==> src/rtl/booth_r8_mac_pipe.sv <==
// booth_r8_mac_pipe: 5-stage radix-8 Booth multiplier with a wide
// signed/unsigned accumulator, sticky overflow and valid/ready flow control.
//
// Ports:
//   clk, rst_n          clock, synchronous active-low reset
//   in_valid/in_ready   input beat handshake (in_ready = ~stall)
//   a, b [W]            multiplicand / multiplier
//   sm [2]              [1] a signed, [0] b signed
//   acc_en, acc_clr     beat accumulates / beat reloads the accumulator
//   out_valid/out_ready output handshake
//   p [2W]              product of the beat
//   acc [ACC_W]         accumulator after the beat
//   acc_ovf             sticky accumulation overflow
module booth_r8_mac_pipe #(
    parameter int W     = 8,
    parameter int ACC_W = 2*W+8
) (
    input  logic             clk,
    input  logic             rst_n,
    input  logic             in_valid,
    output logic             in_ready,
    input  logic [W-1:0]     a,
    input  logic [W-1:0]     b,
    input  logic [1:0]       sm,
    input  logic             acc_en,
    input  logic             acc_clr,
    output logic             out_valid,
    input  logic             out_ready,
    output logic [2*W-1:0]   p,
    output logic [ACC_W-1:0] acc,
    output logic             acc_ovf
);

    localparam int NPP = (W+3)/3;
    localparam int XW  = W+3;
    localparam int BW  = 3*NPP+1;
    localparam int EW  = BW-1-W;
    localparam int PW  = 2*W;

    logic w_stall;

    logic r1_v, r2_v, r3_v, r4_v, r5_v;

    logic [XW-1:0] r1_a;
    logic [BW-1:0] r1_b;
    logic [1:0]    r1_sm;
    logic          r1_en, r1_clr;

    logic [XW-1:0] r2_m1, r2_m2, r2_m3, r2_m4;
    logic [BW-1:0] r2_b;
    logic [1:0]    r2_sm;
    logic          r2_en, r2_clr;

    // terms[0..NPP-1] are partial products, terms[NPP] the +1 corrections
    logic [PW-1:0] r3_t [NPP+1];
    logic [1:0]    r3_sm;
    logic          r3_en, r3_clr;

    logic [PW-1:0] r4_s, r4_c;
    logic [1:0]    r4_sm;
    logic          r4_en, r4_clr;

    logic [PW-1:0]    r_p;
    logic [ACC_W-1:0] r_acc;
    logic             r_ovf;

    logic [XW-1:0]    w_aext;
    logic [BW-1:0]    w_bfmt;
    logic [XW-1:0]    w_m2, w_m3, w_m4;
    logic [PW-1:0]    w_t [NPP+1];
    logic [PW-1:0]    w_s, w_c;
    logic [PW-1:0]    w_p;
    logic [ACC_W-1:0] w_pse, w_pze, w_pext, w_base;
    logic [ACC_W:0]   w_sum;
    logic             w_sgn, w_ovf_s, w_ovf;

    assign w_stall   = r5_v & ~out_ready;
    assign in_ready  = ~w_stall;
    assign out_valid = r5_v;
    assign p         = r_p;
    assign acc       = r_acc;
    assign acc_ovf   = r_ovf;

    // Valid chain: bubbles travel with the data, whole pipe freezes on stall
    always_ff @(posedge clk) begin
        if (!rst_n) begin
            r1_v <= 1'b0;
            r2_v <= 1'b0;
            r3_v <= 1'b0;
            r4_v <= 1'b0;
            r5_v <= 1'b0;
        end else if (!w_stall) begin
            r1_v <= in_valid;
            r2_v <= r1_v;
            r3_v <= r2_v;
            r4_v <= r3_v;
            r5_v <= r4_v;
        end
    end

    // S1: operand formatting
    assign w_aext = sm[1] ? XW'($signed(a)) : XW'(a);
    // Extension bits above b keep the top window's sign right; trailing 0
    // is the implicit y[-1] of the Booth recoding.
    assign w_bfmt = {{EW{sm[0] & b[W-1]}}, b, 1'b0};

    // S2: multiples
    assign w_m2 = r1_a << 1;
    assign w_m4 = r1_a << 2;
    assign w_m3 = r1_a + w_m2;

    // S3: window decode; negative digits use ~M here and +1 in the
    // correction term, so no adder per partial product.
    always_comb begin
        logic [3:0]    v_win;
        logic [3:0]    v_sel;
        logic [XW-1:0] v_mul;
        v_win = '0;
        v_sel = '0;
        v_mul = '0;
        for (int k = 0; k <= NPP; k++) w_t[k] = '0;
        for (int k = 0; k < NPP; k++) begin
            v_win = r2_b[3*k +: 4];
            case (v_win)
                4'b0001, 4'b0010,
                4'b1101, 4'b1110: v_sel = 4'b0001;
                4'b0011, 4'b0100,
                4'b1011, 4'b1100: v_sel = 4'b0010;
                4'b0101, 4'b0110,
                4'b1001, 4'b1010: v_sel = 4'b0100;
                4'b0111, 4'b1000: v_sel = 4'b1000;
                default:          v_sel = 4'b0000;
            endcase
            v_mul = ({XW{v_sel[0]}} & r2_m1)
                  | ({XW{v_sel[1]}} & r2_m2)
                  | ({XW{v_sel[2]}} & r2_m3)
                  | ({XW{v_sel[3]}} & r2_m4);
            v_mul = v_mul ^ {XW{v_win[3]}};
            w_t[k] = PW'($signed(v_mul)) << (3*k);
            w_t[NPP][3*k] = v_win[3];
        end
    end

    // S4: carry-save reduction of all terms to two vectors
    always_comb begin
        logic [PW-1:0] v_t;
        logic [PW-1:0] v_s;
        logic [PW-1:0] v_c;
        v_s = w_t[0];
        v_c = w_t[1];
        v_t = '0;
        v_s = r3_t[0];
        v_c = r3_t[1];
        for (int k = 2; k <= NPP; k++) begin
            v_t = r3_t[k];
            {v_s, v_c} = {v_s ^ v_c ^ v_t,
                          ((v_s & v_c) | (v_s & v_t) | (v_c & v_t)) << 1};
        end
        w_s = v_s;
        w_c = v_c;
    end

    // S5: final add and accumulate
    assign w_p    = r4_s + r4_c;
    assign w_sgn  = |r4_sm;
    assign w_pse  = ACC_W'($signed(w_p));
    assign w_pze  = ACC_W'(w_p);
    assign w_pext = w_sgn ? w_pse : w_pze;
    assign w_base = r4_clr ? '0 : r_acc;
    assign w_sum  = {1'b0, w_base} + {1'b0, w_pext};
    assign w_ovf_s = (w_base[ACC_W-1] == w_pext[ACC_W-1])
                   & (w_sum[ACC_W-1] != w_base[ACC_W-1]);
    assign w_ovf  = w_sgn ? w_ovf_s : w_sum[ACC_W];

    always_ff @(posedge clk) begin
        if (!w_stall) begin
            r1_a   <= w_aext;
            r1_b   <= w_bfmt;
            r1_sm  <= sm;
            r1_en  <= acc_en;
            r1_clr <= acc_clr;

            r2_m1  <= r1_a;
            r2_m2  <= w_m2;
            r2_m3  <= w_m3;
            r2_m4  <= w_m4;
            r2_b   <= r1_b;
            r2_sm  <= r1_sm;
            r2_en  <= r1_en;
            r2_clr <= r1_clr;

            for (int k = 0; k <= NPP; k++) r3_t[k] <= w_t[k];
            r3_sm  <= r2_sm;
            r3_en  <= r2_en;
            r3_clr <= r2_clr;

            r4_s   <= w_s;
            r4_c   <= w_c;
            r4_sm  <= r3_sm;
            r4_en  <= r3_en;
            r4_clr <= r3_clr;
        end
    end

    always_ff @(posedge clk) begin
        if (!rst_n) begin
            r_p   <= '0;
            r_acc <= '0;
            r_ovf <= 1'b0;
        end else if (!w_stall && r4_v) begin
            r_p <= w_p;
            if (r4_en) begin
                r_acc <= w_sum[ACC_W-1:0];
                r_ovf <= (r_ovf & ~r4_clr) | w_ovf;
            end
        end
    end

endmodule
==> config.mk <==
export PLATFORM = ihp-sg13g2
export DESIGN_NAME = booth_r8_mac_pipe
export DESIGN_NICKNAME = d
export VERILOG_FILES = /design/src/rtl/booth_r8_mac_pipe.sv
export SDC_FILE = /design/constraint.sdc
export NUM_CORES = 1
export LEC_CHECK = 0
export CAP_MARGIN = 20
export CORE_MARGIN = 17
export CORE_UTILIZATION = 62
export CTS_CLUSTER_DIAMETER = 80
export DETAILED_ROUTE_END_ITERATION = 12
export DONT_BUFFER_PORTS = 1
export GPL_ROUTABILITY_DRIVEN = 0
export PLACE_DENSITY = 0.81
export SLEW_MARGIN = 20
export SYNTH_ARGS = -nofsm -noshare
export SYNTH_HDL_FRONTEND = slang
export SYNTH_SLANG_ARGS = --single-unit
==> constraint.sdc <==
create_clock -name clk -period 3.9 [get_ports clk]
set_input_delay 0.585 -clock clk [delete_from_list [all_inputs] [get_ports clk]]
set_output_delay 0.585 -clock clk [all_outputs]
set_load 0.05 [all_outputs]
==> results of run 1 <==
-- cells in the mapped netlist, drive strengths merged, types with 19 or more instances --
cell | count | share of area [%]
nor3 | 34 | 1.5
buf | 132 | 6.5
xor2 | 37 | 2.6
nand3 | 26 | 1.1
nand2 | 158 | 5.5
or2 | 20 | 0.89
and2 | 20 | 0.87
a22oi | 72 | 3.7
nor2 | 117 | 4.1
o21ai | 159 | 6.9
inv | 34 | 0.91
dfrbpq | 183 | 43
a21oi | 101 | 4.4
nand2b | 19 | 0.85
nand4 | 21 | 1.1
mux2 | 65 | 5.6
xnor2 | 79 | 5.5
nor2b | 19 | 0.82
-- power groups by stage --
| stage | clock (mW) | sequential (mW) | combinational, mW |
|---|---|---|---|
| 4_1_cts | 1.85 | 3.08 | 1.65 |
| 2_1_floorplan | 0 | 3.00 | 1.49 |
| 3_5_place_dp | 0 | 3.10 | 1.64 |
| 6_report | 1.82 | 3.08 | 1.67 |
| 5_1_grt | 1.93 | 3.11 | 1.85 |
| 3_3_place_gp | 0 | 3.09 | 1.59 |
-- kinds of logic (layout without fill, tap and decap cells) --
logic type,Yosys count,after routing,share of synthesized area [%]
muxes,65,65,5.632
AOI/OAI and AO/OA,360,360,16.88
xor gates and xnor gates,116,116,8.029
buffers and inverters,166,194,7.397
other,1,183,0.03461
DFF,183,183,42.75
and+or+nand+nor,475,475,19.28
-- critical path: stages, from the launching register on --
cell	delay, ns
dfrbpq_1	0.25
and4_2	0.16
a221oi_1	0.30
or3_1	0.22
a22oi_1	0.11
o21ai_1	0.28
and2_1	0.21
o21ai_1	0.11
a221oi_1	0.46
nor2_1	0.13
a221oi_1	0.38
a21o_2	0.24
nand3_1	0.21
o21ai_1	0.15
nand4_1	0.14
a221oi_1	0.14
-- metrics by stage --
stage | instances | hold WS (ns)
floorplan | 1548 | 0.2624
CTS | 1576 | 0.2818
global route | 1576 | 0.2541
detailed placement | 1518 | 0.2816
finish | 1576 | 0.2872
global placement | 1518 | 0.2745
-- repair_timing --
item	CTS	global route
hold buffers	0	0
setup endpoints to repair	0	1
hold endpoints to repair	0	0
-- state kept, by name, indices dropped and copies added, names as in the netlist, 7 cells and up, named ones only --
register  cells
acc          24
p            16
r1_a          9
r1_b          9
r2_b          9
r2_m3        11
r2_m4         7
r3_t         35
r4_c         13
r4_s         16
-- worst paths after layout --
check               to       from  depth (start not counted)
max reg2reg    acc_ovf    r4_s[2]                         15
min reg2reg  r2_m3[10]  r2_m3[10]                          2
min          r2_m3[10]  r2_m3[10]                          2
max            acc_ovf    r4_s[2]                         15
-- routing by layer --
| layer | GRT usage (%) | share of wire, % | vias to the layer above |
|---|---|---|---|
| Metal5 | 0 | 0.069 | - |
| Metal4 | 0.2038 | 5.2 | 5 |
| Metal3 | 14.77 | 41 | 325 |
| Metal2 | 26.88 | 54 | 4390 |
| Metal1 | - | - | 5077 |
-- layout make-up --
type | count | area (sq um)
multi-input combinational | 1016 | 10450
fill | 1577 | 10040
sequential | 183 | 8965
clock buffer | 49 | 1504
tie | 183 | 1328
timing repair buffer | 102 | 740.3
inverter | 34 | 190.5
clock inverter | 9 | 48.99
-- cell usage in the layout, fill, tap and decap left out, drive strengths merged --
master,netlist,routed
or2,20,20
nand4,21,21
nand3b,9,9
nor2b,19,19
nand2,158,158
nand3,26,26
nor2,117,117
nand2b,19,19
dfrbpq,183,183
mux2,65,65
tiehi,1,183
a21o,11,11
and2,20,20
and3,12,12
xnor2,79,79
nor4,9,9
a21oi,101,101
o21ai,159,159
nor3,34,34
buf,132,151
or3,5,5
and4,5,5
a22oi,72,72
inv,34,43
xor2,37,37
a221oi,17,17
or4,1,1
==> flow_metrics.tcl, run 1 <==
set metrics [dict create \
    end_kind "register" \
    cts_setup_buffers 0 \
    design_area_sq_um 23230 \
    setup_violations 0 \
    rows 48 \
    failed_checks "fanout limit" \
    yosys_warnings 1 \
    nets 1593 \
    timing.final.crit_share_pct 92.96 \
    crit_type "register to register" \
    synth_area_sq_um 20970 \
    die_y_microns 217.9 \
    status "complete, but fails checks" \
    finalClockSkew_ns 0.01813 \
    maxSlewViolCount 0 \
    dr.pass1.iters 5 \
    drt_iter0_drc 698 \
    switchingPower_mw 1.830 \
    internal_power_mw 4.742 \
    setup_ws_ns 0.2746 \
    design.core.area_sq_um 33270 \
    final_hold_viol_count 0 \
    finalSetupTns_ns 0 \
    cap_violations 0 \
    period_needed_ns 3.625 \
    cts-htree-levels 5 \
    n_tap_cell 0 \
    wl_metal3_microns 14770 \
    ys_ff_latch 183 \
    grt_pass1_wl_microns 58570 \
    gr-total-overflow 0 \
    grt_max_degree 17 \
    vias 9797 \
    ctsLongestPathBuffers 3 \
    die-area_sq_um 47490 \
    start_util_pct 63.05 \
    drt_wl_total_microns 36390 \
    ys_seq_area_share_pct 42.75 \
    clock_latency_ns 0.38 \
    cts_buffers 49 \
    wl_metal2_microns 19680 \
    dp_hpwl_microns 27880 \
    r2r_slack_ns 0.27 \
    critPathRequiredTime_ns 4.14 \
    syn_inst 1366 \
    fanout_violations 1 \
    cp_max_fo 8 \
    power_mw 6.573 \
    ys_types 43 \
    pwr-share-clk_pct 27.7 \
    avgViaCountPerCell 6.216 \
    syn_avg_cell_area_sq_um 15.35 \
    ctsResizeCount 0 \
    utilization_pct 69.82 \
    p_seq_share_pct 46.9 \
    arrival_ns 3.87 \
    antenna_found_initial 0 \
    postRouteAntennaNets 0 \
    synth_ff_type "dfrbpq_1" \
    rsz0062_at_grt "false" \
    metal4_length_microns 1910 \
    cts_tree "built" \
    peakVddDrop_uv 10560 \
    placed_cell_area_sq_um 21670 \
    max_freq_mhz 275.8 \
    cts.clk_slew.worst_paths_ns 0.03 \
    hold_class "register to register" \
    power_density_nw_per_um2 283.0 \
    io_pins 67 \
    critPathLaunchType "register" \
    track_usage_pct 10.11 \
    chipWidth_microns 217.9 \
    clock-root-buffer "buf_8" \
    area_growth_pct 10.74 \
    cts_sinks 183 \
    slew-limit-headroom_pct 79.00 \
    dpl_worst_slack_ns 0.3735 \
    combPwrFrac_pct 25.4 \
    n_antenna_cell 0 \
    routedWlPerCell_microns 23.09 \
    drive_above_1_share_pct 4.378 \
    leakage_nw 757.1 \
    grt_pass1_vias 9442 \
    power_switching_share_pct 27.84 \
    drc 0 \
    numPortBuffers 0 \
    tightest_slew_ns 0.5265 \
]
Note: power is estimated with default switching activity, not from simulation.
==> inputs of run 2 (changes only) <==
==> constraint.sdc (replaced) <==
create_clock -name clk -period 3.9 [get_ports clk]
set_input_delay 0.585 -clock clk [delete_from_list [all_inputs] [get_ports clk]]
set_output_delay 0.585 -clock clk [all_outputs]
set_load 0.01 [all_outputs]
==> run 2 against run 1 <==
  * The flow still finishes with violations (fanout limit)
  * Global-route usage fell by 0.17 points
  * Sequential share of layout area did not move
  * Flip-flop and latch count did not move
  * Combinational power barely moved
  * Critical endpoint unchanged
  * Largest cell class unchanged
  * Critical path depth did not move
  * Worst hold slack improved by 0.0023 ns
==> flow_metrics.tcl, run 2 (synthesized netlist as in run 1, its figures left out) <==
set metrics [dict create \
    status "complete, but fails checks" \
    failed_checks "fanout limit" \
    crit_type "register to register" \
    whs_ns 0.2895 \
    arrival_ns 3.79 \
    design.core.area_sq_um 33270 \
    max_freq_mhz 280.4 \
    grt_max_degree 17 \
    power_mw 6.549 \
    cts_hold_buffers 0 \
    io_pins 67 \
    gr-total-overflow 0 \
    die_y_microns 217.9 \
    track_usage_pct 9.940 \
    rows 48 \
    routedWlPerCell_microns 22.66 \
    start_util_pct 63.05 \
    dpl_worst_slack_ns 0.4343 \
    placed_cell_area_sq_um 21670 \
    antenna_found_initial 0 \
    drc 0 \
    cts_tree "built" \
    period_needed_ns 3.567 \
    maxSlewViolCount 0 \
    critPathRequiredTime_ns 4.13 \
    final_hold_viol_count 0 \
    finalSetupTns_ns 0 \
    largest_reg_flops 35 \
    vias 9727 \
    drive_above_1_share_pct 4.378 \
    design_area_sq_um 23230 \
    leakage_nw 757.1 \
    setup_ws_ns 0.3331 \
    wl_metal2_microns 19460 \
    regMostFlops "r3_t" \
    critPathLaunchType "register" \
    rsz0062_at_grt "false" \
    cts_buffers 49 \
    mostFrequentLayoutCells "dfrbpq_1, tiehi, o21ai_1" \
    wl_metal3_microns 14060 \
    clock_latency_ns 0.37 \
    clock-root-buffer "buf_8" \
    area_growth_pct 10.74 \
    chipWidth_microns 217.9 \
    slew-limit-headroom_pct 80.28 \
    tightest_slew_ns 0.4946 \
    timing.final.crit_share_pct 91.46 \
    metal4_length_microns 2151 \
    grt_pass1_vias 9298 \
    cts-htree-levels 5 \
    numPortBuffers 0 \
    die-area_sq_um 47490 \
    n_tap_cell 0 \
    dr.pass1.iters 5 \
    avgViaCountPerCell 6.172 \
    n_antenna_cell 0 \
    end_kind "register" \
    drt_iter0_drc 629 \
    drt_wl_total_microns 35710 \
    peakVddDrop_uv 4616 \
    postRouteAntennaNets 0 \
    hold_class "register to register" \
    cp_max_fo 8 \
    power_density_nw_per_um2 282.0 \
    cap_violations 0 \
    dp_hpwl_microns 27640 \
    cts_setup_buffers 0 \
    cts.clk_slew.worst_paths_ns 0.03 \
    grt_pass1_wl_microns 57850 \
    fanout_violations 1 \
    ctsLongestPathBuffers 3 \
    ctsResizeCount 0 \
    nets 1593 \
    setup_violations 0 \
    cts_sinks 183 \
    finalClockSkew_ns 0.009231 \
]
-- run 2: cell counts in the layout (fill, tap and decap cells not counted) --
Identical to the previous run, type by type.
-- run 2: cell type report --
class / count / area [sq um]
multi-input combinational: 1016 / 10450
fill: 1583 / 10040
sequential: 183 / 8965
clock buffer: 49 / 1504
tie: 183 / 1328
timing repair buffer: 102 / 740.3
inverter: 34 / 190.5
clock inverter: 9 / 48.99
-- run 2: power by group --
group | total (mW) | internal (mW) | switching, mW
logic | 1.67 | 0.660 | 1.01
registers | 3.06 | 2.86 | 0.203
clock network | 1.81 | 1.22 | 0.590
-- run 2: routing by layer --
metal,GRT usage (%),part of all wire [%],vias up
Metal1,-,-,5075
Metal3,13.98,39,384
Metal4,0.2501,6.0,4
Metal2,27.06,55,4264
Metal5,0,0.092,-
-- run 2: path summary, 6_finish.rpt --
check | endpoint | startpoint | cells past startpoint | slack (ns)
min | r2_m4[8] | r2_m4[8] | 2 | 0.29
min reg2reg | r2_m4[8] | r2_m4[8] | 2 | 0.29
max reg2reg | acc_ovf | r4_s[1] | 15 | 0.33
max | acc_ovf | r4_s[1] | 15 | 0.33
-- run 2: critical path, cell delays in order, from the launching register on --
cell and delay, ns:
dfrbpq_1 0.24, and4_2 0.15, a221oi_1 0.28, or3_1 0.20, a22oi_1 0.10, o21ai_1 0.28, and2_1 0.21, o21ai_1 0.11
a221oi_1 0.45, nor2_1 0.12, a221oi_1 0.38, nand2b_2 0.24, nand3_1 0.22, o21ai_1 0.14, nand4_1 0.14, a221oi_1 0.15
-- run 2: stage by stage --
step | std cells | utilization, %
final | 1576 | 69.82
after global placement | 1518 | 65.15
after global routing | 1576 | 69.82
after floorplan | 1548 | -
after CTS | 1576 | 69.82
after detailed placement | 1518 | 65.15
==> inputs of run 3 (changes only) <==
--- a/config.mk
+++ b/config.mk
@@ -6,7 +6,6 @@
 export NUM_CORES = 1
 export LEC_CHECK = 0
 export CAP_MARGIN = 20
-export CORE_MARGIN = 17
 export CORE_UTILIZATION = 62
 export CTS_CLUSTER_DIAMETER = 80
 export DETAILED_ROUTE_END_ITERATION = 12
==> run 3 against run 2 <==
  * The run still ends with fanout limit unresolved
  * Critical path depth up 1
  * Flip-flop and latch count unchanged
  * Maximum frequency decreased by 1.1%
  * Worst setup slack got worse by 0.039 ns
  * Sequential share of layout area did not move
  * Clock skew fell by 0.0040 ns
  * Wire length rose by 0.64%
  * Final area did not move
  * Core utilization stayed put
  * Combinational power is essentially flat
  * Die area increased by 0.92%
  * Non-clock buffer count unchanged
  * Largest cell class unchanged
  * Highest routed layer unchanged
==> flow_metrics.tcl, run 3 (synthesized netlist as in run 1, its figures left out) <==
set metrics [dict create \
    tightest_slew_ns 0.4994 \
    worst-path-buf-inv 0 \
    cts_setup_buffers 0 \
    postRouteAntennaNets 0 \
    metal4_length_microns 1788 \
    die_y_microns 218.9 \
    r2r_slack_ns 0.29 \
    finalClockSkew_ns 0.005221 \
    reg2reg_to "acc_ovf" \
    clock_latency_ns 0.37 \
    grt_util_metal2_pct 26.40 \
    grtUsagemetal3_pct 14.45 \
    path_cells "and4_2 -> a221oi_1 -> or3_1 -> a22oi_1 -> o21ai_1 -> nand2_1 -> o21ai_1 -> o21ai_1 -> a221oi_1 -> nor2_1 -> a221oi_1 -> nand2b_2 -> nand3_1 -> o21ai_1 -> nand4_1 -> a221oi_1" \
    drive_above_1_share_pct 4.378 \
    ctsResizeCount 0 \
    cp_max_fo 8 \
    start_util_pct 63.05 \
    dr.pass1.iters 5 \
    critPathTopFamily "compound AO/OA/AOI/OAI gates" \
    hold_class "register to register" \
    arrival_ns 3.84 \
    cts_tree "built" \
    peakVddDrop_uv 6452 \
    cap_violations 0 \
    crit_type "register to register" \
    regArea_sq_um 8965 \
    slew-limit-headroom_pct 80.08 \
    clock-root-buffer "buf_8" \
    whs_ns 0.2913 \
    chipWidth_microns 218.9 \
    gr-total-overflow 0 \
    die-area_sq_um 47930 \
    critPathLaunchType "register" \
    holdPathEnd "r2_m3[10]" \
    cts_hold_buffers 0 \
    grt_pass1_vias 9424 \
    fanout_violations 1 \
    worstHoldStart "r2_m3[10]" \
    setup_ws_ns 0.2942 \
    r2r_cells 16 \
    status "complete, but fails checks" \
    timing.final.crit_share_pct 92.46 \
    cp_slowest_cell "a221oi_1" \
    avgViaCountPerCell 6.183 \
    antenna_found_initial 0 \
    vias 9744 \
    routedWlPerCell_microns 22.80 \
    numPortBuffers 0 \
    design.core.area_sq_um 33270 \
    rows 48 \
    leakage_nw 764.2 \
    critPathRequiredTime_ns 4.13 \
    setup_violations 0 \
    final_hold_viol_count 0 \
    hold_path_depth 2 \
    cts_sinks 183 \
    mostFrequentLayoutCells "dfrbpq_1, tiehi, o21ai_1" \
    io_pins 67 \
    cts.clk_slew.worst_paths_ns 0.03 \
    rsz0062_at_grt "false" \
    nets 1593 \
    fillers 1561 \
    area_growth_pct 10.74 \
    largest_reg_flops 35 \
    dp_hpwl_microns 27540 \
    cts_buffers 49 \
    drt_wl_total_microns 35940 \
    grt_pass1_wl_microns 57870 \
    end_kind "register" \
    power_mw 6.536 \
    period_needed_ns 3.606 \
    ctsLongestPathBuffers 3 \
    max_stage_delay_ns 0.43 \
    max_freq_mhz 277.3 \
    cts-htree-levels 5 \
    drt_iter0_drc 608 \
    metal4_usage_pct 0.2207 \
    regMostFlops "r3_t" \
    failed_checks "fanout limit" \
    finalSetupTns_ns 0 \
    wl_metal3_microns 14460 \
    maxSlewViolCount 0 \
    track_usage_pct 9.934 \
    power_density_nw_per_um2 281.4 \
    dpl_worst_slack_ns 0.4110 \
    n_tap_cell 0 \
    multi_input_area_sq_um 10450 \
    grt_max_degree 17 \
    wl_metal2_microns 19680 \
    grt.busiest_layer "Metal2" \
    drc 0 \
    n_antenna_cell 0 \
    worstReg2RegStart "r4_s[2]" \
]
-- run 3: cell counts in the layout (fill, tap and decap cells not counted) --
No cell type changed its count.
-- run 3: layout make-up --
| cell class | count | area share [%] |
|---|---|---|
| Clock inverter | 9 | 0.2109 |
| Clock buffer | 49 | 6.476 |
| Sequential cell | 183 | 38.60 |
| Timing Repair Buffer | 102 | 3.187 |
| Inverter | 34 | 0.8202 |
| Tie cell | 183 | 5.718 |
| Multi-Input combinational cell | 1016 | 44.99 |
-- run 3: through the flow --
step	utilization, %	std cells	instance area, sq um
finish	69.82	1576	23230
detailed placement	65.15	1518	21670
CTS	69.82	1576	23230
global placement	65.15	1518	21670
global route	69.82	1576	23230
floorplan	-	1548	22300
-- run 3: worst register-to-register path, stage delays in order, from the launching register on --
cell and delay [ns]:
dfrbpq_1 0.24, and4_2 0.16, a221oi_1 0.30, or3_1 0.21
a22oi_1 0.11, o21ai_1 0.28, nand2_1 0.14, o21ai_1 0.13
o21ai_1 0.09, a221oi_1 0.43, nor2_1 0.14, a221oi_1 0.36
nand2b_2 0.23, nand3_1 0.22, o21ai_1 0.15, nand4_1 0.14
a221oi_1 0.14
-- run 3: how the worst max path moves through the flow --
stage | endpoint | from | cells after the start
2_1_floorplan | acc_ovf | r4_s[3] | 22
3_3_place_gp | acc_ovf | r4_s[2] | 16
3_5_place_dp | acc_ovf | r4_s[2] | 16
4_1_cts | acc_ovf | r4_s[2] | 16
5_1_grt | acc_ovf | r4_s[2] | 16
6_report | acc_ovf | r4_s[2] | 16
-- run 3: power breakdown --
group          internal [mW]  switching [mW]  total [mW]
registers               2.86           0.200        3.06
clock network           1.22           0.590        1.81
logic                  0.660            1.00        1.66
total                   4.74            1.79        6.54
-- run 3: routing by layer --
metal | vias to the layer above | share of wire, %
Metal5 | - | 0.017
Metal3 | 340 | 40
Metal1 | 5081 | -
Metal4 | 2 | 5.0
Metal2 | 4321 | 55
